## src/rtl/fxp_to_bcd.sv

```systemverilog
// Signed fixed-point to sign + BCD converter: double-dabble for the integer part,
// multiply-by-ten digit extraction for the fraction. Optional rounding: FXP_BCD_ROUND_EN.
`timescale 1ns/1ps
module fxp_to_bcd #(
  parameter int INT_W       = 14,
  parameter int FRAC_W      = 12,
  parameter int INT_DIGITS  = 5,
  parameter int FRAC_DIGITS = 4
) (
  input  logic                     clk,
  input  logic                     reset_n,
  input  logic                     in_valid,
  output logic                     in_ready,
  input  logic [INT_W+FRAC_W-1:0]  in_data,
  output logic                     out_valid,
  input  logic                     out_ready,
  output logic                     out_sign,
  output logic [4*INT_DIGITS-1:0]  out_int_bcd,
  output logic [4*FRAC_DIGITS-1:0] out_frac_bcd,
  output logic                     busy
);

  localparam int W     = INT_W + FRAC_W;
  localparam int ID_W  = 4 * INT_DIGITS;
  localparam int FD_W  = 4 * FRAC_DIGITS;
  localparam int CNT_W = $clog2(INT_W + FRAC_DIGITS + 2);

`ifdef FXP_BCD_ROUND_EN
  typedef enum logic [2:0] {S_IDLE, S_INT, S_FRAC, S_ROUND, S_DONE} state_t;
`else
  typedef enum logic [2:0] {S_IDLE, S_INT, S_FRAC, S_DONE} state_t;
`endif

  state_t             state, state_nx;
  logic [CNT_W-1:0]   cnt;
  logic [INT_W-1:0]   int_sh;
  logic [ID_W-1:0]    bcd_int;
  logic [ID_W-1:0]    bcd_adj;
  logic [FRAC_W-1:0]  frac_acc;
  logic [FD_W-1:0]    frac_dig;
  logic [FRAC_W+3:0]  f10;
  logic [W-1:0]       mag;
  logic               last_int;
  logic               last_frac;

  function automatic logic [ID_W-1:0] dd_adjust(input logic [ID_W-1:0] b);
    logic [ID_W-1:0] r;
    r = b;
    for (int i = 0; i < INT_DIGITS; i++) begin
      if (b[4*i +: 4] >= 4'd5) r[4*i +: 4] = b[4*i +: 4] + 4'd3;
    end
    return r;
  endfunction

`ifdef FXP_BCD_ROUND_EN
  logic [3:0] rnd_dig;

  // Decimal +1 across the whole integer.fraction digit string.
  function automatic logic [ID_W+FD_W-1:0] bcd_inc(input logic [ID_W+FD_W-1:0] b);
    logic [ID_W+FD_W-1:0] r;
    logic                 carry;
    r     = b;
    carry = 1'b1;
    for (int i = 0; i < INT_DIGITS + FRAC_DIGITS; i++) begin
      if (carry) begin
        if (b[4*i +: 4] == 4'd9) begin
          r[4*i +: 4] = 4'd0;
        end else begin
          r[4*i +: 4] = b[4*i +: 4] + 4'd1;
          carry       = 1'b0;
        end
      end
    end
    return r;
  endfunction
`endif

  // Two's-complement negate of the most negative value yields 2^(W-1), which fits unsigned.
  assign mag       = in_data[W-1] ? (~in_data + W'(1)) : in_data;
  assign bcd_adj   = dd_adjust(bcd_int);
  assign f10       = {1'b0, frac_acc, 3'b000} + {3'b000, frac_acc, 1'b0};
  assign last_int  = (cnt == CNT_W'(INT_W - 1));
  assign last_frac = (cnt == CNT_W'(FRAC_DIGITS));

  assign in_ready  = (state == S_IDLE);
  assign busy      = (state != S_IDLE);
  assign out_valid = (state == S_DONE);

  always_ff @(posedge clk or negedge reset_n) begin
    if (!reset_n) state <= S_IDLE;
    else          state <= state_nx;
  end

  always_comb begin
    state_nx = state;
    case (state)
      S_IDLE:  if (in_valid) state_nx = S_INT;
      S_INT:   if (last_int) state_nx = S_FRAC;
`ifdef FXP_BCD_ROUND_EN
      S_FRAC:  if (last_frac) state_nx = S_ROUND;
      S_ROUND: state_nx = S_DONE;
`else
      S_FRAC:  if (last_frac) state_nx = S_DONE;
`endif
      S_DONE:  if (out_ready) state_nx = S_IDLE;
      default: state_nx = S_IDLE;
    endcase
  end

  // The final FRAC cycle (cnt == FRAC_DIGITS) is the commit cycle: no digit is shifted in.
  always_ff @(posedge clk or negedge reset_n) begin
    if (!reset_n) begin
      cnt          <= '0;
      int_sh       <= '0;
      bcd_int      <= '0;
      frac_acc     <= '0;
      frac_dig     <= '0;
      out_sign     <= 1'b0;
      out_int_bcd  <= '0;
      out_frac_bcd <= '0;
`ifdef FXP_BCD_ROUND_EN
      rnd_dig      <= '0;
`endif
    end else begin
      case (state)
        S_IDLE: begin
          if (in_valid) begin
            out_sign <= in_data[W-1];
            int_sh   <= mag[W-1:FRAC_W];
            frac_acc <= mag[FRAC_W-1:0];
            bcd_int  <= '0;
            frac_dig <= '0;
            cnt      <= '0;
          end
        end
        S_INT: begin
          bcd_int <= (bcd_adj << 1) | ID_W'(int_sh[INT_W-1]);
          int_sh  <= int_sh << 1;
          cnt     <= last_int ? '0 : cnt + 1'b1;
        end
        S_FRAC: begin
          if (!last_frac) begin
            frac_dig <= (frac_dig << 4) | FD_W'(f10[FRAC_W+3:FRAC_W]);
            frac_acc <= f10[FRAC_W-1:0];
            cnt      <= cnt + 1'b1;
          end else begin
`ifdef FXP_BCD_ROUND_EN
            rnd_dig      <= f10[FRAC_W+3:FRAC_W];
`else
            out_int_bcd  <= bcd_int;
            out_frac_bcd <= frac_dig;
`endif
          end
        end
`ifdef FXP_BCD_ROUND_EN
        S_ROUND: begin
          if (rnd_dig >= 4'd5) {out_int_bcd, out_frac_bcd} <= bcd_inc({bcd_int, frac_dig});
          else                 {out_int_bcd, out_frac_bcd} <= {bcd_int, frac_dig};
        end
`endif
        default: ;
      endcase
    end
  end

endmodule

```

## config.mk

```make
export PLATFORM = ihp-sg13g2
export DESIGN_NAME = fxp_to_bcd
export DESIGN_NICKNAME = d
export VERILOG_FILES = /design/src/rtl/fxp_to_bcd.sv
export SDC_FILE = /design/constraint.sdc
export NUM_CORES = 1
export LEC_CHECK = 0
export ABC_AREA = 1
export BUFFER_PORTS_ARGS = -buffer_cell sg13g2_buf_1
export CORE_MARGIN = 20
export CORE_UTILIZATION = 62
export DETAILED_ROUTE_END_ITERATION = 16
export GPL_ROUTABILITY_DRIVEN = 0
export PLACE_DENSITY = 0.84
export SYNTH_ARGS = -nofsm -noshare
export SYNTH_HDL_FRONTEND = slang
export SYNTH_SLANG_ARGS = --single-unit
```

## constraint.sdc

```tcl
create_clock -name clk -period 3.39 [get_ports clk]
set_input_delay 0.5085 -clock clk [delete_from_list [all_inputs] [get_ports clk]]
set_output_delay 0.5085 -clock clk [all_outputs]
set_load 0.02 [all_outputs]
```

## ihp-sg13g2_excerpts/config.mk

```make
# Some lines of ihp-sg13g2/config.mk
# A value set with ?= is a default, which the design's own settings replace.
export DONT_USE_CELLS += \
sg13g2_lgcp_1 \
sg13g2_sighold \
sg13g2_slgcp_1 \
sg13g2_dfrbp_2
export IO_PLACER_V ?= Metal2
export IO_PLACER_H ?= Metal3
export CORE_MARGIN ?= 17.5
export PLACE_DENSITY ?= 0.65
export MIN_ROUTING_LAYER    ?= Metal2
export MAX_ROUTING_LAYER    ?= Metal5
```

## ihp-sg13g2_excerpts/tech.lef

```lef
# Some lines of ihp-sg13g2/lef/sg13g2_tech.lef
LAYER Metal2
  TYPE ROUTING ;
  DIRECTION VERTICAL ;
  PITCH 0.48 ;
  WIDTH 0.20 ;
END Metal2
LAYER Metal3
  TYPE ROUTING ;
  DIRECTION HORIZONTAL ;
  PITCH 0.42 ;
  WIDTH 0.20 ;
END Metal3
LAYER Metal4
  TYPE ROUTING ;
  DIRECTION VERTICAL ;
  PITCH 0.48 ;
  WIDTH 0.20 ;
END Metal4
LAYER Metal5
  TYPE ROUTING ;
  DIRECTION HORIZONTAL ;
  PITCH 0.42 ;
  WIDTH 0.20 ;
END Metal5
# Some lines of ihp-sg13g2/lef/sg13g2_stdcell.lef
SITE CoreSite
  CLASS CORE ;
  SIZE 0.48 BY 3.78 ;
END CoreSite
```

## ihp-sg13g2_excerpts/setRC.tcl

```tcl
# Some lines of ihp-sg13g2/setRC.tcl
# kohm/um and pF/um, for estimates until the routed wires are extracted.
set_layer_rc -layer Metal2 -resistance 2.53519E-03 -capacitance 1.69121E-04
set_layer_rc -layer Metal3 -resistance 1.54329E-03 -capacitance 1.82832E-04
set_layer_rc -layer Metal4 -resistance 6.31424E-04 -capacitance 1.66454E-04
set_layer_rc -layer Metal5 -resistance 6.84051E-04 -capacitance 8.57431E-05
set_wire_rc -signal -resistance 2.07259E-03 -capacitance 1.73072E-04
set_wire_rc -clock -resistance 2.48603E-03 -capacitance 1.44812E-04
```

## ihp-sg13g2_excerpts/cells.lib

```liberty
/* An excerpt, not the whole library; the values are those that the flow read. It holds, for a
   selection of cell families, the type with the most total area after synthesis of run 1. It also
   covers part of the worst setup path after synthesis of run 1. Some of that path's arcs have their
   delay table, in full. Other cells, attributes and tables are omitted. */
/* ihp-sg13g2/lib/sg13g2_stdcell_typ_1p20V_25C.lib */
library (sg13g2_stdcell_typ_1p20V_25C) {
  delay_model : table_lookup;
  capacitive_load_unit (1,pf);
  leakage_power_unit : "1pW";
  time_unit : "1ns";
  voltage_unit : "1V";
  nom_temperature : 25;
  nom_voltage : 1.2;
  operating_conditions (sg13g2_stdcell_typ_1p20V_25C) {
    process : 1;
    temperature : 25;
    voltage : 1.2;
  }
  lu_table_template (TIMING_DELAY_7x7ds1) {
    variable_1 : input_net_transition;
    variable_2 : total_output_net_capacitance;
  }
  cell (sg13g2_dfrbpq_1) {
    area : 48.9888;
    cell_leakage_power : 510.516;
    pin (Q) {
      direction : "output";
      function : "IQ";
      max_capacitance : 0.3;
    }
    pin (CLK) {
      direction : "input";
      capacitance : 0.00276968;
      rise_capacitance : 0.00296935;
      fall_capacitance : 0.00253673;
    }
    pin (D) {
      direction : "input";
      capacitance : 0.00141962;
      rise_capacitance : 0.00140953;
      fall_capacitance : 0.00142972;
    }
    pin (RESET_B) {
      direction : "input";
      capacitance : 0.00508666;
      rise_capacitance : 0.00509659;
      fall_capacitance : 0.00507838;
    }
    ff (IQ,IQN) {
      clear : "RESET_B'";
      clocked_on : "CLK";
      next_state : "D";
    }
  }
  cell (sg13g2_nand2_1) {
    area : 7.2576;
    cell_leakage_power : 81.2456;
    pin (Y) {
      direction : "output";
      function : "!(A*B)";
      max_capacitance : 0.3;
      timing () {
        related_pin : "A";
        timing_sense : negative_unate;
        timing_type : combinational;
        cell_rise (TIMING_DELAY_7x7ds1) {
          index_1 ("0.0186, 0.0966, 0.174, 0.3294, 0.6408, 1.263, 2.5074");
          index_2 ("0.001, 0.0234, 0.039, 0.0648, 0.108, 0.18, 0.3");
          values ( \
            "0.022718, 0.0868603, 0.130096, 0.20142, 0.320847, 0.520133, 0.85146", \
            "0.0437056, 0.129513, 0.174291, 0.246105, 0.365471, 0.565524, 0.89649", \
            "0.0541793, 0.163308, 0.213434, 0.287968, 0.407899, 0.606988, 0.938816", \
            "0.0673349, 0.215685, 0.278617, 0.36541, 0.493274, 0.695091, 1.0268", \
            "0.0822709, 0.29173, 0.37664, 0.49014, 0.644312, 0.865312, 1.20561", \
            "0.0964593, 0.388683, 0.511224, 0.665425, 0.871485, 1.1448, 1.53076", \
            "0.10454, 0.507495, 0.681373, 0.905076, 1.19194, 1.56387, 2.05647" \
          );
        }
      }
    }
    pin (A) {
      direction : "input";
      capacitance : 0.00288593;
      rise_capacitance : 0.00292764;
      fall_capacitance : 0.00284422;
    }
    pin (B) {
      direction : "input";
      capacitance : 0.00297812;
      rise_capacitance : 0.00309603;
      fall_capacitance : 0.0028602;
    }
  }
  cell (sg13g2_nand2_2) {
    area : 10.8864;
    pin (Y) {
      direction : "output";
      function : "!(A*B)";
      max_capacitance : 0.6;
      timing () {
        related_pin : "A";
        timing_sense : negative_unate;
        timing_type : combinational;
        cell_fall (TIMING_DELAY_7x7ds1) {
          index_1 ("0.0186, 0.0966, 0.174, 0.3294, 0.6408, 1.263, 2.5074");
          index_2 ("0.001, 0.0468, 0.078, 0.1296, 0.216, 0.36, 0.6");
          values ( \
            "0.027759, 0.128487, 0.194985, 0.3049, 0.488909, 0.795165, 1.30555", \
            "0.0486642, 0.169885, 0.237191, 0.347275, 0.531201, 0.837848, 1.34838", \
            "0.0604594, 0.205843, 0.277278, 0.388975, 0.572965, 0.879277, 1.39052", \
            "0.0763355, 0.262417, 0.345925, 0.467489, 0.655471, 0.962134, 1.4726", \
            "0.099341, 0.346731, 0.452737, 0.598365, 0.809961, 1.12933, 1.64114", \
            "0.131764, 0.467953, 0.607116, 0.796369, 1.05556, 1.42464, 1.97195", \
            "0.178595, 0.631576, 0.82412, 1.07624, 1.41814, 1.88283, 2.53313" \
          );
        }
      }
    }
    pin (A) {
      direction : "input";
      capacitance : 0.00559162;
      rise_capacitance : 0.00568422;
      fall_capacitance : 0.00549903;
    }
    pin (B) {
      direction : "input";
      capacitance : 0.00571313;
      rise_capacitance : 0.00595231;
      fall_capacitance : 0.00547395;
    }
  }
  cell (sg13g2_nor2_2) {
    area : 10.8864;
    pin (Y) {
      direction : "output";
      function : "!(A+B)";
      max_capacitance : 0.3;
      timing () {
        related_pin : "A";
        timing_sense : negative_unate;
        timing_type : combinational;
        cell_rise (TIMING_DELAY_7x7ds1) {
          index_1 ("0.0186, 0.0966, 0.174, 0.3294, 0.6408, 1.263, 2.5074");
          index_2 ("0.001, 0.0234, 0.039, 0.0648, 0.108, 0.18, 0.3");
          values ( \
            "0.0393946, 0.106203, 0.15156, 0.226241, 0.351065, 0.55913, 0.905332", \
            "0.0627281, 0.136898, 0.183051, 0.258155, 0.383367, 0.591488, 0.938075", \
            "0.0745904, 0.16073, 0.209575, 0.286174, 0.411712, 0.620061, 0.966714", \
            "0.0886413, 0.198483, 0.254663, 0.338018, 0.468399, 0.678387, 1.02547", \
            "0.103554, 0.253653, 0.325128, 0.424193, 0.570256, 0.792368, 1.14477", \
            "0.12346, 0.326083, 0.422011, 0.551189, 0.728166, 0.984079, 1.36435", \
            "0.151259, 0.4223, 0.551574, 0.725507, 0.961217, 1.27751, 1.72753" \
          );
        }
      }
    }
    pin (A) {
      direction : "input";
      capacitance : 0.00580332;
      rise_capacitance : 0.0057576;
      fall_capacitance : 0.00584904;
    }
    pin (B) {
      direction : "input";
      capacitance : 0.00560432;
      rise_capacitance : 0.00575112;
      fall_capacitance : 0.00545751;
    }
  }
  cell (sg13g2_o21ai_1) {
    area : 9.072;
    cell_leakage_power : 126.64;
    pin (Y) {
      direction : "output";
      function : "!((A1+A2)*B1)";
      max_capacitance : 0.3;
    }
    pin (A1) {
      direction : "input";
      capacitance : 0.00337155;
      rise_capacitance : 0.00346418;
      fall_capacitance : 0.00327892;
    }
    pin (A2) {
      direction : "input";
      capacitance : 0.0033406;
      rise_capacitance : 0.00352754;
      fall_capacitance : 0.00315366;
    }
    pin (B1) {
      direction : "input";
      capacitance : 0.00320963;
      rise_capacitance : 0.00329962;
      fall_capacitance : 0.00311964;
    }
  }
}
```

# Cells and area after synthesis of run 1, for the excerpt's cell types
# lib_cell count area_um2
set synth_cells_by_type {}
lappend synth_cells_by_type {dfrbpq_1 106 5192.8}
lappend synth_cells_by_type {nand2_1 101 733.0}
lappend synth_cells_by_type {o21ai_1 71 644.1}
lappend synth_cells_by_type {nor2_2 3 32.7}
lappend synth_cells_by_type {nand2_2 1 10.9}
lappend synth_cells_by_type {{other types (21)} 361 3127.1}
lappend synth_cells_by_type {{all cells} 643 9740.6}

# Slew, load and delay along the worst setup path after synthesis of run 1
# Ideal clock, no wire load.
dict set report synth_path_start {
  kind {in2reg}
  port_arrival_ns 0.5085
}
# lib_cell pins edges input_transition_ns output_load_pF arc_delay_ns t_out_ns
set synth_path_arcs {}
lappend synth_path_arcs {nor2_2 {A -> Y} {fall -> rise} 0.0000 0.0118 0.0652 0.5737}
lappend synth_path_arcs {nand4_1 {A -> Y} {rise -> fall} 0.0642 0.0145 0.1828 0.7565}
lappend synth_path_arcs {nor2_2 {B -> Y} {fall -> rise} 0.1942 0.0057 0.0856 0.8422}
lappend synth_path_arcs {nand2_2 {A -> Y} {rise -> fall} 0.0706 0.0083 0.0599 0.9021}
lappend synth_path_arcs {nor2_2 {B -> Y} {fall -> rise} 0.0460 0.0116 0.0729 0.9750}
lappend synth_path_arcs {nand3_1 {A -> Y} {rise -> fall} 0.0695 0.0139 0.1436 1.1186}
lappend synth_path_arcs {nor3_2 {C -> Y} {fall -> rise} 0.1412 0.0089 0.1161 1.2347}
lappend synth_path_arcs {nand3_1 {A -> Y} {rise -> fall} 0.1087 0.0146 0.1631 1.3978}
lappend synth_path_arcs {nor3_2 {C -> Y} {fall -> rise} 0.1503 0.0178 0.1619 1.5597}
lappend synth_path_arcs {nand3_1 {A -> Y} {rise -> fall} 0.1608 0.0088 0.1401 1.6998}
lappend synth_path_arcs {nand2_1 {A -> Y} {fall -> rise} 0.1168 0.0029 0.0544 1.7542}
lappend synth_path_arcs {nand2_1 {A -> Y} {rise -> fall} 0.0419 0.0028 0.0452 1.7993}
lappend synth_path_arcs {nand3_1 {A -> Y} {fall -> rise} 0.0344 0.0029 0.0362 1.8356}
lappend synth_path_arcs {nand2_1 {A -> Y} {rise -> fall} 0.0377 0.0014 0.0376 1.8732}
dict set report synth_capture {
  arrival_ns 1.8732
  required_time_ns 3.2704
  path_slack_ns 1.3973
}

==> flow_metrics.env, run 1 <==
export IMPL_total_number_of_placement_rows=32
export IMPL_pwr_share_clk=0.143
export IMPL_worstSetupPathType="reg -> reg"
export IMPL_critical_path_arrival_ns=2.29
export IMPL_final_hold_violation_count=0
export IMPL_area_growth_syn_to_layout_pct=11.1
export IMPL_worst_path_most_repeated_cell="sg13g2_buf_1"
export IMPL_synth_comb_area_leader="simple AND/OR/NAND/NOR gates"
export IMPL_crit_path_end="out_int_bcd[6]"
export IMPL_netSwitchingPower_mw=1.36
export IMPL_wl_um=16900
export IMPL_postSynthNetCount=673
export IMPL_multi_input_comb_area_mm2=0.00391
export IMPL_dp_hpwl_um=13500
export IMPL_finalCriticalPeriod_ns=2.08
export IMPL_drc_errors=0
export IMPL_core_mm2=0.0151
export IMPL_fraction_of_the_mapped_netlist_area_in_simple_logic_gates=0.205
export IMPL_ctsRootBufferMaster="sg13g2_buf_4"
export IMPL_yosysSeqAreaShare=0.533
export IMPL_well_tap_count=0
export IMPL_worst_ep_required_time_ns=3.60
export IMPL_power_frac_seq=0.567
export IMPL_power_leakage_nw=323
export IMPL_cts_tree="done"
export IMPL_iteration_0_drc_markers=240
export IMPL_syn_mean_instance_area_um2=15.2
export IMPL_min_delay_path_class="reg -> reg"
export IMPL_synthesis_area_mm2=0.00974
export IMPL_critical_path_max_stage_delay_ns=0.32
export IMPL_clkSinkCount=106
export IMPL_antenna_diode_count=0
export IMPL_yosysUniqueCellTypes=26
export IMPL_capture_point_of_the_worst_reg_to_reg_path="out_int_bcd[6]"
export IMPL_track_usage=0.0878
export IMPL_post_synth_xor_area_fraction=0.0298
export IMPL_final_setup_viol_count=0
export IMPL_dp_worst_setup_slack_ns=1.02
export IMPL_synth_top_cell_area_share=0.533
export IMPL_num_nets_final=785
export IMPL_cts_buffers=17
export IMPL_drv_cap=0
export IMPL_route_detailed_vias_per_inst=6.19
export IMPL_register_area_mm2=0.00519
export IMPL_synth_main_ff_cell="sg13g2_dfrbpq_1"
export IMPL_cell_type_of_the_slowest_stage_on_the_worst_timing_path="sg13g2_nor2_1"
export IMPL_whs_path_depth=2
export IMPL_global_route_wire_length_before_repair_um=28200
export IMPL_fin_util=0.717
export IMPL_ir_drop_mv=14.4
export IMPL_status="finished, violations left"
export IMPL_number_of_port_buffers=69
export IMPL_power_density_over_the_cells_mw_per_mm2=422
export IMPL_detailroute_via_count=4700
export IMPL_critPathCaptureType="register"
export IMPL_timing_critical_path_cells="inv_1 > nor2_1 > inv_1 > nor2_1 > buf_1 > buf_1 > buf_1 > buf_1 > nor2_1 > a21oi_1"
export IMPL_synth_area_mux_share=0.0149
export IMPL_tightestPinTransition_ns=0.441
export IMPL_cp_depth=10
export IMPL_synthDominantAreaCellType="sg13g2_dfrbpq_1"
export IMPL_path_clk_slew_ns=0.04
export IMPL_largest_net_degree_at_the_start_of_global_routing=17
export IMPL_insertion_delay_to_the_later_sink_of_the_worst_skew_pair_ns=0.33
export IMPL_final_setup_worst_slack_ns=1.31
export IMPL_post_cts_resized=0
export IMPL_first_global_vias=4737
export IMPL_final_instance_count_excl_fill=759
export IMPL_clock_skews_ns=0.00505
export IMPL_crit_family="buffers and inverters"
export IMPL_setup_tns_final_ns=0
export IMPL_sw_frac_of_total=0.299
export IMPL_yosysWarnings=1
export IMPL_drive_gt1_frac=0.0303
export IMPL_drtPass1Iterations=5
export IMPL_start_util=0.645
export IMPL_globalRouteOverflowTotal=0
export IMPL_synth_compound_area_share=0.152
export IMPL_die_w_um=165
export IMPL_pin_count=70
export IMPL_worst_slew_margin_rel=0.824
export IMPL_critical_path_max_fanout=8
export IMPL_failed_checks="fanout limit"
export IMPL_synthTopCellsByArea="sg13g2_dfrbpq_1 53%, sg13g2_nand2_1 7.5%, sg13g2_o21ai_1 6.6%"
export IMPL_rsz0062_at_grt="false"
export IMPL_intPower_mw=3.20
export IMPL_die_height_um=165
export IMPL_n_fill_cell=703
export IMPL_worst_reg_to_reg_cells=10
export IMPL_finalMaxSlewViolations=0
export IMPL_postSynthRegisterBits=106
export IMPL_detail_route_antenna_nets=0
export IMPL_crit_reg2reg_launch="state[1]"
export IMPL_post_cts_setup_bufs=0
export IMPL_cts_max_path_buffers=2
export IMPL_ctsHoldBuffers=0
export IMPL_placed_cells_incl_taps=736
export IMPL_cp_num_buf_inv=6
export IMPL_setup_reg_to_reg_worst_slack_ns=1.31
export IMPL_combinationalPowerShare=0.290
export IMPL_syn_inst=643
export IMPL_cp_startpoint="state[1]"
export IMPL_drt_wirelength_per_cell_um=22.3
export IMPL_cp_start_kind="register"
export IMPL_antenna_found_initial=0
export IMPL_timing_fmax_ghz=0.480
export IMPL_finalCritPeriodShare=0.614
export IMPL_h_tree_depth=4
export IMPL_die_area_mm2=0.0273
export IMPL_number_of_max_fanout_violations_in_the_final_report=1
[Yosys cell counts, types with 8 or more instances]
cell type / n
sg13g2_dfrbpq_1: 106
sg13g2_nand3_1: 36
sg13g2_inv_1: 81
sg13g2_nand2_1: 101
sg13g2_o21ai_1: 71
sg13g2_nor3_1: 12
sg13g2_a21oi_1: 58
sg13g2_buf_1: 20
sg13g2_xnor2_1: 13
sg13g2_a22oi_1: 24
sg13g2_nor2_1: 67
sg13g2_mux2_1: 8
[per-stage QoR]
stage	power (mW)	cell area, um^2	hold slack, ns
after floorplan	3.51	9740	0.268
after global placement	3.85	10400	0.278
after detailed placement	3.92	10400	0.284
after CTS	4.58	10800	0.297
after global routing	4.84	10800	0.308
final	4.57	10800	0.297
[kinds of logic after synthesis]
logic type | after synthesis
AND/OR/NAND/NOR | 247
flip-flops | 106
XOR/XNOR | 20
multiplexers | 8
AO/OA/AOI/OAI | 157
buffers and inverters | 105
[flip-flops by register name (all words and copies together) (netlist names)]
name,count
bcd_int,20
out_int_bcd,20
frac_dig,16
out_frac_bcd,16
int_sh,14
frac_acc,12
cnt,5
state,2
out_sign,1
[cell type report]
type | count | area share
clock buffer | 17 | 0.0362
clock inverter | 6 | 0.00302
inverter | 81 | 0.0408
multi-input combinational | 432 | 0.362
sequential | 106 | 0.480
timing repair buffer | 117 | 0.0785
[worst min-delay path by stage]
stage	from	endpoint	slack, ns
floorplan	bcd_int[10]	bcd_int[10]	0.27
global placement	bcd_int[2]	bcd_int[2]	0.28
detailed placement	frac_dig[1]	frac_dig[1]	0.28
CTS	int_sh[0]	int_sh[0]	0.30
global route	int_sh[12]	int_sh[12]	0.31
finish	frac_dig[12]	frac_dig[12]	0.30
[worst register-to-register path, stage delays in order (launching register included)]
cell and delay, ns:
sg13g2_dfrbpq_1 0.22, sg13g2_inv_1 0.05, sg13g2_nor2_1 0.26, sg13g2_inv_1 0.22, sg13g2_nor2_1 0.32, sg13g2_buf_1 0.25, sg13g2_buf_1 0.16, sg13g2_buf_1 0.16
sg13g2_buf_1 0.18, sg13g2_nor2_1 0.07, sg13g2_a21oi_1 0.07
[cell usage in the layout, fill, tap and decap left out]
| cell type | n |
|---|---|
| sg13g2_a221oi_1 | 1 |
| sg13g2_xor2_1 | 7 |
| sg13g2_mux2_1 | 8 |
| sg13g2_buf_4 | 1 |
| sg13g2_nor2b_1 | 1 |
| sg13g2_dfrbpq_1 | 106 |
| sg13g2_nand4_1 | 3 |
| sg13g2_nand3_1 | 36 |
| sg13g2_a21oi_1 | 58 |
| sg13g2_xnor2_1 | 13 |
| sg13g2_a21o_1 | 3 |
| sg13g2_and3_1 | 1 |
| sg13g2_nor3_2 | 2 |
| sg13g2_nor2_1 | 67 |
| sg13g2_a22oi_1 | 24 |
| sg13g2_nand2b_1 | 6 |
| sg13g2_buf_1 | 117 |
| sg13g2_and2_1 | 7 |
| sg13g2_nand2_1 | 101 |
| sg13g2_buf_8 | 16 |
| sg13g2_nor3_1 | 12 |
| sg13g2_o21ai_1 | 71 |
| sg13g2_nand3b_1 | 7 |
| sg13g2_inv_1 | 87 |
| sg13g2_nand2_2 | 1 |
| sg13g2_nor2_2 | 3 |
[per-layer routing]
layer / wire length [um] / share of wire / track usage
Metal4: 567 / 0.033 / 0
Metal2: 8750 / 0.52 / 0.221
Metal3: 7630 / 0.45 / 0.139
Metal5: 0 / 0 / 0
[power groups by stage]
stage	clock network, mW	registers, mW	logic, mW
2_1_floorplan	0	2.66	0.852
3_3_place_gp	0	2.59	1.25
3_5_place_dp	0	2.61	1.31
4_1_cts	0.665	2.59	1.32
5_1_grt	0.708	2.63	1.50
6_report	0.651	2.59	1.33
Power figures use the tool's default switching activity.
==> run 2, diff against run 1 <==
- ABC_AREA: 1 -> 0
- CORE_UTILIZATION: 62 -> 59
- PLACE_DENSITY: 0.84 -> 0.8
- clock period: 3.39 -> 2.2 ns (I/O delays scaled with it)
==> flow_metrics.env, run 2 <==
export IMPL_synthTopCellsByArea="sg13g2_dfrbpq_1 50%, sg13g2_o21ai_1 8.3%, sg13g2_mux2_1 6.5%"
export IMPL_first_global_vias=4601
export IMPL_layout_cells_most_common="sg13g2_buf_1"
export IMPL_cts_buffers=17
export IMPL_final_setup_worst_slack_ns=0.699
export IMPL_setup_tns_final_ns=0
export IMPL_final_cell_area_mm2=0.0112
export IMPL_synthMostInstantiatedCell="sg13g2_dfrbpq_1"
export IMPL_dp_hpwl_um=13200
export IMPL_number_of_max_fanout_violations_in_the_final_report=1
export IMPL_tightestPinTransition_ns=0.395
export IMPL_h_tree_depth=4
export IMPL_ctsHoldBuffers=0
export IMPL_detail_route_antenna_nets=0
export IMPL_power_density_over_the_cells_mw_per_mm2=601
export IMPL_worst_slew_margin_rel=0.843
export IMPL_cell_type_of_the_slowest_stage_on_the_worst_timing_path="sg13g2_nand2_1"
export IMPL_synth_top_cells_by_count="106 x sg13g2_dfrbpq_1, 94 x sg13g2_o21ai_1, 50 x sg13g2_nand2_1, 41 x sg13g2_nor2_1, 37 x sg13g2_mux2_1"
export IMPL_worst_ep_required_time_ns=2.42
export IMPL_post_cts_resized=0
export IMPL_postSynthNetCount=649
export IMPL_pwr_share_clk=0.147
export IMPL_worstSetupPathType="reg -> reg"
export IMPL_drc_errors=0
export IMPL_global_route_wire_length_before_repair_um=27800
export IMPL_critical_path_max_stage_delay_ns=0.33
export IMPL_insertion_delay_to_the_later_sink_of_the_worst_skew_pair_ns=0.34
export IMPL_clkSinkCount=106
export IMPL_post_cts_setup_bufs=0
export IMPL_drv_cap=0
export IMPL_syn_mean_instance_area_um2=16.6
export IMPL_area_growth_syn_to_layout_pct=9.09
export IMPL_num_nets_final=747
export IMPL_antenna_diode_count=0
export IMPL_power_leakage_nw=409
export IMPL_number_of_port_buffers=69
export IMPL_yosysSeqAreaShare=0.504
export IMPL_finalMaxSlewViolations=0
export IMPL_power_frac_seq=0.566
export IMPL_antenna_found_initial=0
export IMPL_ctsRootBufferMaster="sg13g2_buf_4"
export IMPL_postSynthRegisterBits=106
export IMPL_route_detailed_vias_per_inst=6.31
export IMPL_ir_drop_mv=6.97
export IMPL_die_w_um=172
export IMPL_well_tap_count=0
export IMPL_path_clk_slew_ns=0.04
export IMPL_timing_critical_path_cells="inv_1 > nor2_1 > nand2_1 > buf_2 > buf_2 > mux2_1"
export IMPL_cts_max_path_buffers=2
export IMPL_final_setup_viol_count=0
export IMPL_synth_main_ff_cell="sg13g2_dfrbpq_1"
export IMPL_detailroute_via_count=4550
export IMPL_critical_path_max_fanout=8
export IMPL_placed_instance_area_mm2=0.0108
export IMPL_cp_start_kind="register"
export IMPL_final_hold_violation_count=0
export IMPL_core_mm2=0.0169
export IMPL_yosysUniqueCellTypes=29
export IMPL_pin_count=70
export IMPL_dp_worst_setup_slack_ns=0.524
export IMPL_die_height_um=172
export IMPL_largest_net_degree_at_the_start_of_global_routing=17
export IMPL_track_usage=0.0803
export IMPL_mostFrequentLayoutCells="127 x sg13g2_buf_1, 106 x sg13g2_dfrbpq_1, 94 x sg13g2_o21ai_1, 50 x sg13g2_nand2_1, 42 x sg13g2_inv_1"
export IMPL_combinationalPowerShare=0.288
export IMPL_intPower_mw=4.83
export IMPL_cts_tree="done"
export IMPL_design_power_total_mw=6.75
export IMPL_iteration_0_drc_markers=192
export IMPL_total_number_of_placement_rows=34
export IMPL_start_util=0.609
export IMPL_critical_path_arrival_ns=1.72
export IMPL_critPathCaptureType="register"
export IMPL_hold_start="in_data[24]"
export IMPL_syn_inst=619
export IMPL_die_area_mm2=0.0296
export IMPL_min_delay_path_class="in -> reg"
export IMPL_fin_util=0.665
export IMPL_worst_path_most_repeated_cell="sg13g2_buf_2"
export IMPL_crit_reg2reg_launch="state[1]"
export IMPL_yosysWarnings=1
export IMPL_failed_checks="fanout limit"
export IMPL_netSwitchingPower_mw=1.92
export IMPL_drt_wirelength_per_cell_um=23.2
export IMPL_finalCritPeriodShare=0.682
export IMPL_status="finished, violations left"
export IMPL_synth_top_cell_area_share=0.504
export IMPL_rsz0062_at_grt="false"
export IMPL_clock_skews_ns=0.00260
export IMPL_drive_gt1_frac=0.0291
export IMPL_finalCriticalPeriod_ns=1.50
export IMPL_largest_regs="bcd_int x20, out_int_bcd x20"
export IMPL_cp_startpoint="state[1]"
export IMPL_wl_um=16700
export IMPL_sw_frac_of_total=0.285
export IMPL_synthesis_area_mm2=0.0103
export IMPL_timing_fmax_ghz=0.666
export IMPL_drtPass1Iterations=4
export IMPL_synthDominantAreaCellType="sg13g2_dfrbpq_1"
export IMPL_globalRouteOverflowTotal=0
[run 2: cell types whose count changed after synthesis, moves of 12 or more]
| cell | before | now |
|---|---|---|
| sg13g2_a21oi_1 | 58 | 29 |
| sg13g2_buf_1 | 20 | 32 |
| sg13g2_inv_1 | 81 | 36 |
| sg13g2_mux2_1 | 8 | 37 |
| sg13g2_nand2_1 | 101 | 50 |
| sg13g2_nand3_1 | 36 | 19 |
| sg13g2_nor2_1 | 67 | 41 |
| sg13g2_o21ai_1 | 71 | 94 |
| sg13g2_or2_1 | 0 | 14 |
| sg13g2_xor2_1 | 7 | 23 |
[run 2: cell type report]
type                            instances  area (um^2)
Inverter                               36          196
Timing Repair Buffer                  130          949
Multi-Input combinational cell        426         4470
Clock inverter                          6         32.7
Clock buffer                           17          392
Fill cell                             846         5670
Sequential cell                       106         5190
[run 2: routing by layer]
layer	share of wire	global-route usage	up-vias	wire [um]
Metal1	-	-	2413	-
Metal2	0.51	0.202	2031	8540
Metal3	0.46	0.128	106	7680
Metal4	0.029	0	0	490
Metal5	0	0	-	0
[run 2: worst paths after layout]
path	endpoint	slack, ns	depth (start not counted)
setup / recovery	out_int_bcd[18]	0.70	6
hold / removal	int_sh[13]	0.22	4
setup reg to reg	out_int_bcd[18]	0.70	6
hold reg to reg	int_sh[0]	0.30	2
max in group asynchronous	frac_dig[2]	1.39	3
min in group asynchronous	out_int_bcd[19]	0.28	1
[run 2: logic make-up after synthesis]
| logic type | Yosys count | share of synthesized area |
|---|---|---|
| AND/OR/NAND/NOR | 175 | 0.145 |
| XOR/XNOR | 45 | 0.0634 |
| buffers and inverters | 87 | 0.0615 |
| multiplexers | 37 | 0.0652 |
| AO/OA/AOI/OAI | 169 | 0.161 |
| flip-flops | 106 | 0.504 |
[run 2: power groups by stage]
stage,sequential [mW],clock [mW],combinational [mW]
after floorplan,3.80,0,1.44
after global placement,3.82,0,1.87
after detailed placement,3.85,0,1.94
after CTS,3.82,1.02,1.95
after global routing,3.88,1.08,2.18
final,3.82,0.992,1.94
[run 2: critical path: cells and delay by family, from the launching register on]
kind                   cells  cell delay [ns]
AND/OR/NAND/NOR            2             0.53
buffers and inverters      3             0.46
flip-flops                 1             0.23
multiplexers               1             0.16
[run 2: through the flow]
stage                     hold slack [ns]  std cells
after floorplan                     0.263        619
after global placement              0.270        698
after detailed placement            0.283        698
after CTS                           0.205        721
after global routing                0.208        721
final                               0.220        721
==> run 3, diff against run 2 <==
- CORE_UTILIZATION: 59 -> 53
- PLACE_DENSITY: 0.8 -> 0.75
- clock period: 2.2 -> 1.2 ns (I/O delays scaled with it)
==> flow_metrics.env, run 3 (synthesis results as in run 2) <==
export IMPL_final_setup_worst_slack_ns=-0.00414
export IMPL_final_hold_violation_count=0
export IMPL_timing_fmax_ghz=0.830
export IMPL_register_area_mm2=0.00520
export IMPL_first_global_vias=4796
export IMPL_area_growth_syn_to_layout_pct=19.9
export IMPL_cts_tree="done"
export IMPL_critical_path_arrival_ns=1.35
export IMPL_die_area_mm2=0.0322
export IMPL_drv_cap=0
export IMPL_largest_regs="bcd_int x20, out_int_bcd x20"
export IMPL_insertion_delay_to_the_later_sink_of_the_worst_skew_pair_ns=0.30
export IMPL_final_setup_viol_count=1
export IMPL_cp_startpoint="frac_acc[4]"
export IMPL_worst_ep_required_time_ns=1.34
export IMPL_finalCritPeriodShare=1.00
export IMPL_clock_skews_ns=0.00457
export IMPL_cts_buffers=17
export IMPL_number_of_max_fanout_violations_in_the_final_report=1
export IMPL_detailroute_via_count=4851
export IMPL_timing_critical_path_cells="buf_8 > nand2_1 > o21ai_1 > a21o_1 > a22oi_1 > xnor2_1 > a221oi_1"
export IMPL_ctsRootBufferMaster="sg13g2_buf_8"
export IMPL_critical_path_max_fanout=6
export IMPL_path_clk_slew_ns=0.03
export IMPL_route_detailed_vias_per_inst=6.16
export IMPL_power_leakage_nw=495
export IMPL_ctsHoldBuffers=0
export IMPL_placed_cells_incl_taps=755
export IMPL_die_w_um=179
export IMPL_finalCriticalPeriod_ns=1.20
export IMPL_iteration_0_drc_markers=311
export IMPL_drt_wirelength_per_cell_um=23.6
export IMPL_cp_start_kind="register"
export IMPL_tightestPinTransition_ns=0.278
export IMPL_final_instance_count_excl_fill=787
export IMPL_ir_drop_mv=11.7
export IMPL_multi_input_comb_area_mm2=0.00452
export IMPL_die_height_um=179
export IMPL_worst_slew_margin_rel=0.889
export IMPL_rsz0062_at_grt="true"
export IMPL_crit_family="compound AO/OA/AOI/OAI gates"
export IMPL_number_of_port_buffers=69
export IMPL_drive_gt1_frac=0.0928
export IMPL_critical_path_max_stage_delay_ns=0.22
export IMPL_pin_count=70
export IMPL_setup_tns_final_ns=-0.00414
export IMPL_drc_errors=0
export IMPL_worstSetupPathType="reg -> reg"
export IMPL_cp_num_buf_inv=1
export IMPL_cts_max_path_buffers=2
export IMPL_critPathCaptureType="register"
export IMPL_metal2Wirelength_um=9990
export IMPL_core_mm2=0.0189
export IMPL_largest_net_degree_at_the_start_of_global_routing=17
export IMPL_cell_type_of_the_slowest_stage_on_the_worst_timing_path="sg13g2_dfrbpq_2"
export IMPL_crit_reg2reg_launch="frac_acc[4]"
export IMPL_design_power_total_mw=14.1
export IMPL_clkSinkCount=106
export IMPL_failed_checks="fanout limit, setup timing"
export IMPL_mostFrequentLayoutCells="158 x sg13g2_buf_1, 100 x sg13g2_dfrbpq_1, 94 x sg13g2_o21ai_1, 48 x sg13g2_nand2_1, 42 x sg13g2_inv_1"
export IMPL_antenna_diode_count=0
export IMPL_drtPass1Iterations=4
export IMPL_well_tap_count=0
export IMPL_metal3RoutedLength_um=7800
export IMPL_detail_route_antenna_nets=0
export IMPL_antenna_found_initial=0
export IMPL_min_delay_path_class="in -> reg"
export IMPL_power_density_over_the_cells_mw_per_mm2=1140
export IMPL_finalMaxSlewViolations=0
export IMPL_layout_cells_most_common="sg13g2_buf_1"
export IMPL_track_usage=0.0798
export IMPL_status="finished, violations left"
export IMPL_hold_start="in_data[20]"
export IMPL_globalRouteOverflowTotal=0
export IMPL_wl_um=18500
export IMPL_dp_hpwl_um=14200
export IMPL_n_fill_cell=921
export IMPL_num_nets_final=813
export IMPL_global_route_wire_length_before_repair_um=30000
export IMPL_total_number_of_placement_rows=36
export IMPL_wl_metal4_um=726
export IMPL_h_tree_depth=4
export IMPL_start_util=0.544
[run 3: cell count changes in the layout (fill, tap and decap cells not counted), moves of 2 or more]
cell and delta:
sg13g2_buf_16 +16, sg13g2_nand2_2 +2, sg13g2_buf_4 +10, sg13g2_a21oi_2 +3
sg13g2_dfrbpq_2 +6, sg13g2_buf_8 -8, sg13g2_nand2_1 -2, sg13g2_a21oi_1 -3
sg13g2_buf_1 +31, sg13g2_nor2_2 +4, sg13g2_buf_2 +17, sg13g2_dfrbpq_1 -6
sg13g2_nor2_1 -4
[run 3: worst register-to-register path, stage by stage, from the launching register on]
cell and delay (ns):
sg13g2_dfrbpq_2 0.22, sg13g2_buf_8 0.10, sg13g2_nand2_1 0.08, sg13g2_o21ai_1 0.13
sg13g2_a21o_1 0.15, sg13g2_a22oi_1 0.08, sg13g2_xnor2_1 0.14, sg13g2_a221oi_1 0.17
[run 3: timing repair]
item / 4_1_cts / 5_1_grt
setup buffers: 6 / 3
pin swaps: 4 / 8
endpoints found under the hold margin: 0 / 0
resized for setup: 6 / 21
setup endpoints to repair: 11 / 24
[run 3: per-layer routing]
layer   track usage  vias up  part of all wire
Metal5            0        -           0.00081
Metal4            0        2             0.039
Metal3        0.121      153              0.42
Metal2        0.208     2147              0.54
Metal1            -     2549                 -
[run 3: final cells by class]
class,count,share of cell area
inverter,36,0.0159
clock inverter,6,0.00264
timing repair buffer,196,0.134
clock buffer,17,0.0607
multi-input combinational,426,0.366
sequential,106,0.421
[run 3: path summary, 6_finish.rpt]
kind | to | slack (ns) | depth (start not counted)
worst max-delay path | frac_acc[11] | -0.004 | 7
worst min-delay path | int_sh[8] | 0.14 | 3
worst max register to register | frac_acc[11] | -0.004 | 7
worst min register to register | out_frac_bcd[11] | 0.29 | 2
max in group asynchronous | cnt[0] | 0.62 | 2
min in group asynchronous | frac_acc[4] | 0.27 | 1
[run 3: where the power goes]
part / internal, mW / switching (mW)
clock network: 2.01 / 0.990
registers: 6.40 / 0.677
logic: 1.76 / 2.22
total: 10.2 / 3.89
[run 3: stage by stage]
stage	util	area [um^2]	hold WS (ns)	setup slack, ns
6_report	0.652	12400	0.141	-0.00414
2_1_floorplan	-	10300	0.263	-0.0675
4_1_cts	0.647	12300	0.122	0.000900
3_3_place_gp	0.601	11400	0.275	-0.104
3_5_place_dp	0.601	11400	0.281	-0.174
5_1_grt	0.652	12400	0.137	-0.0689
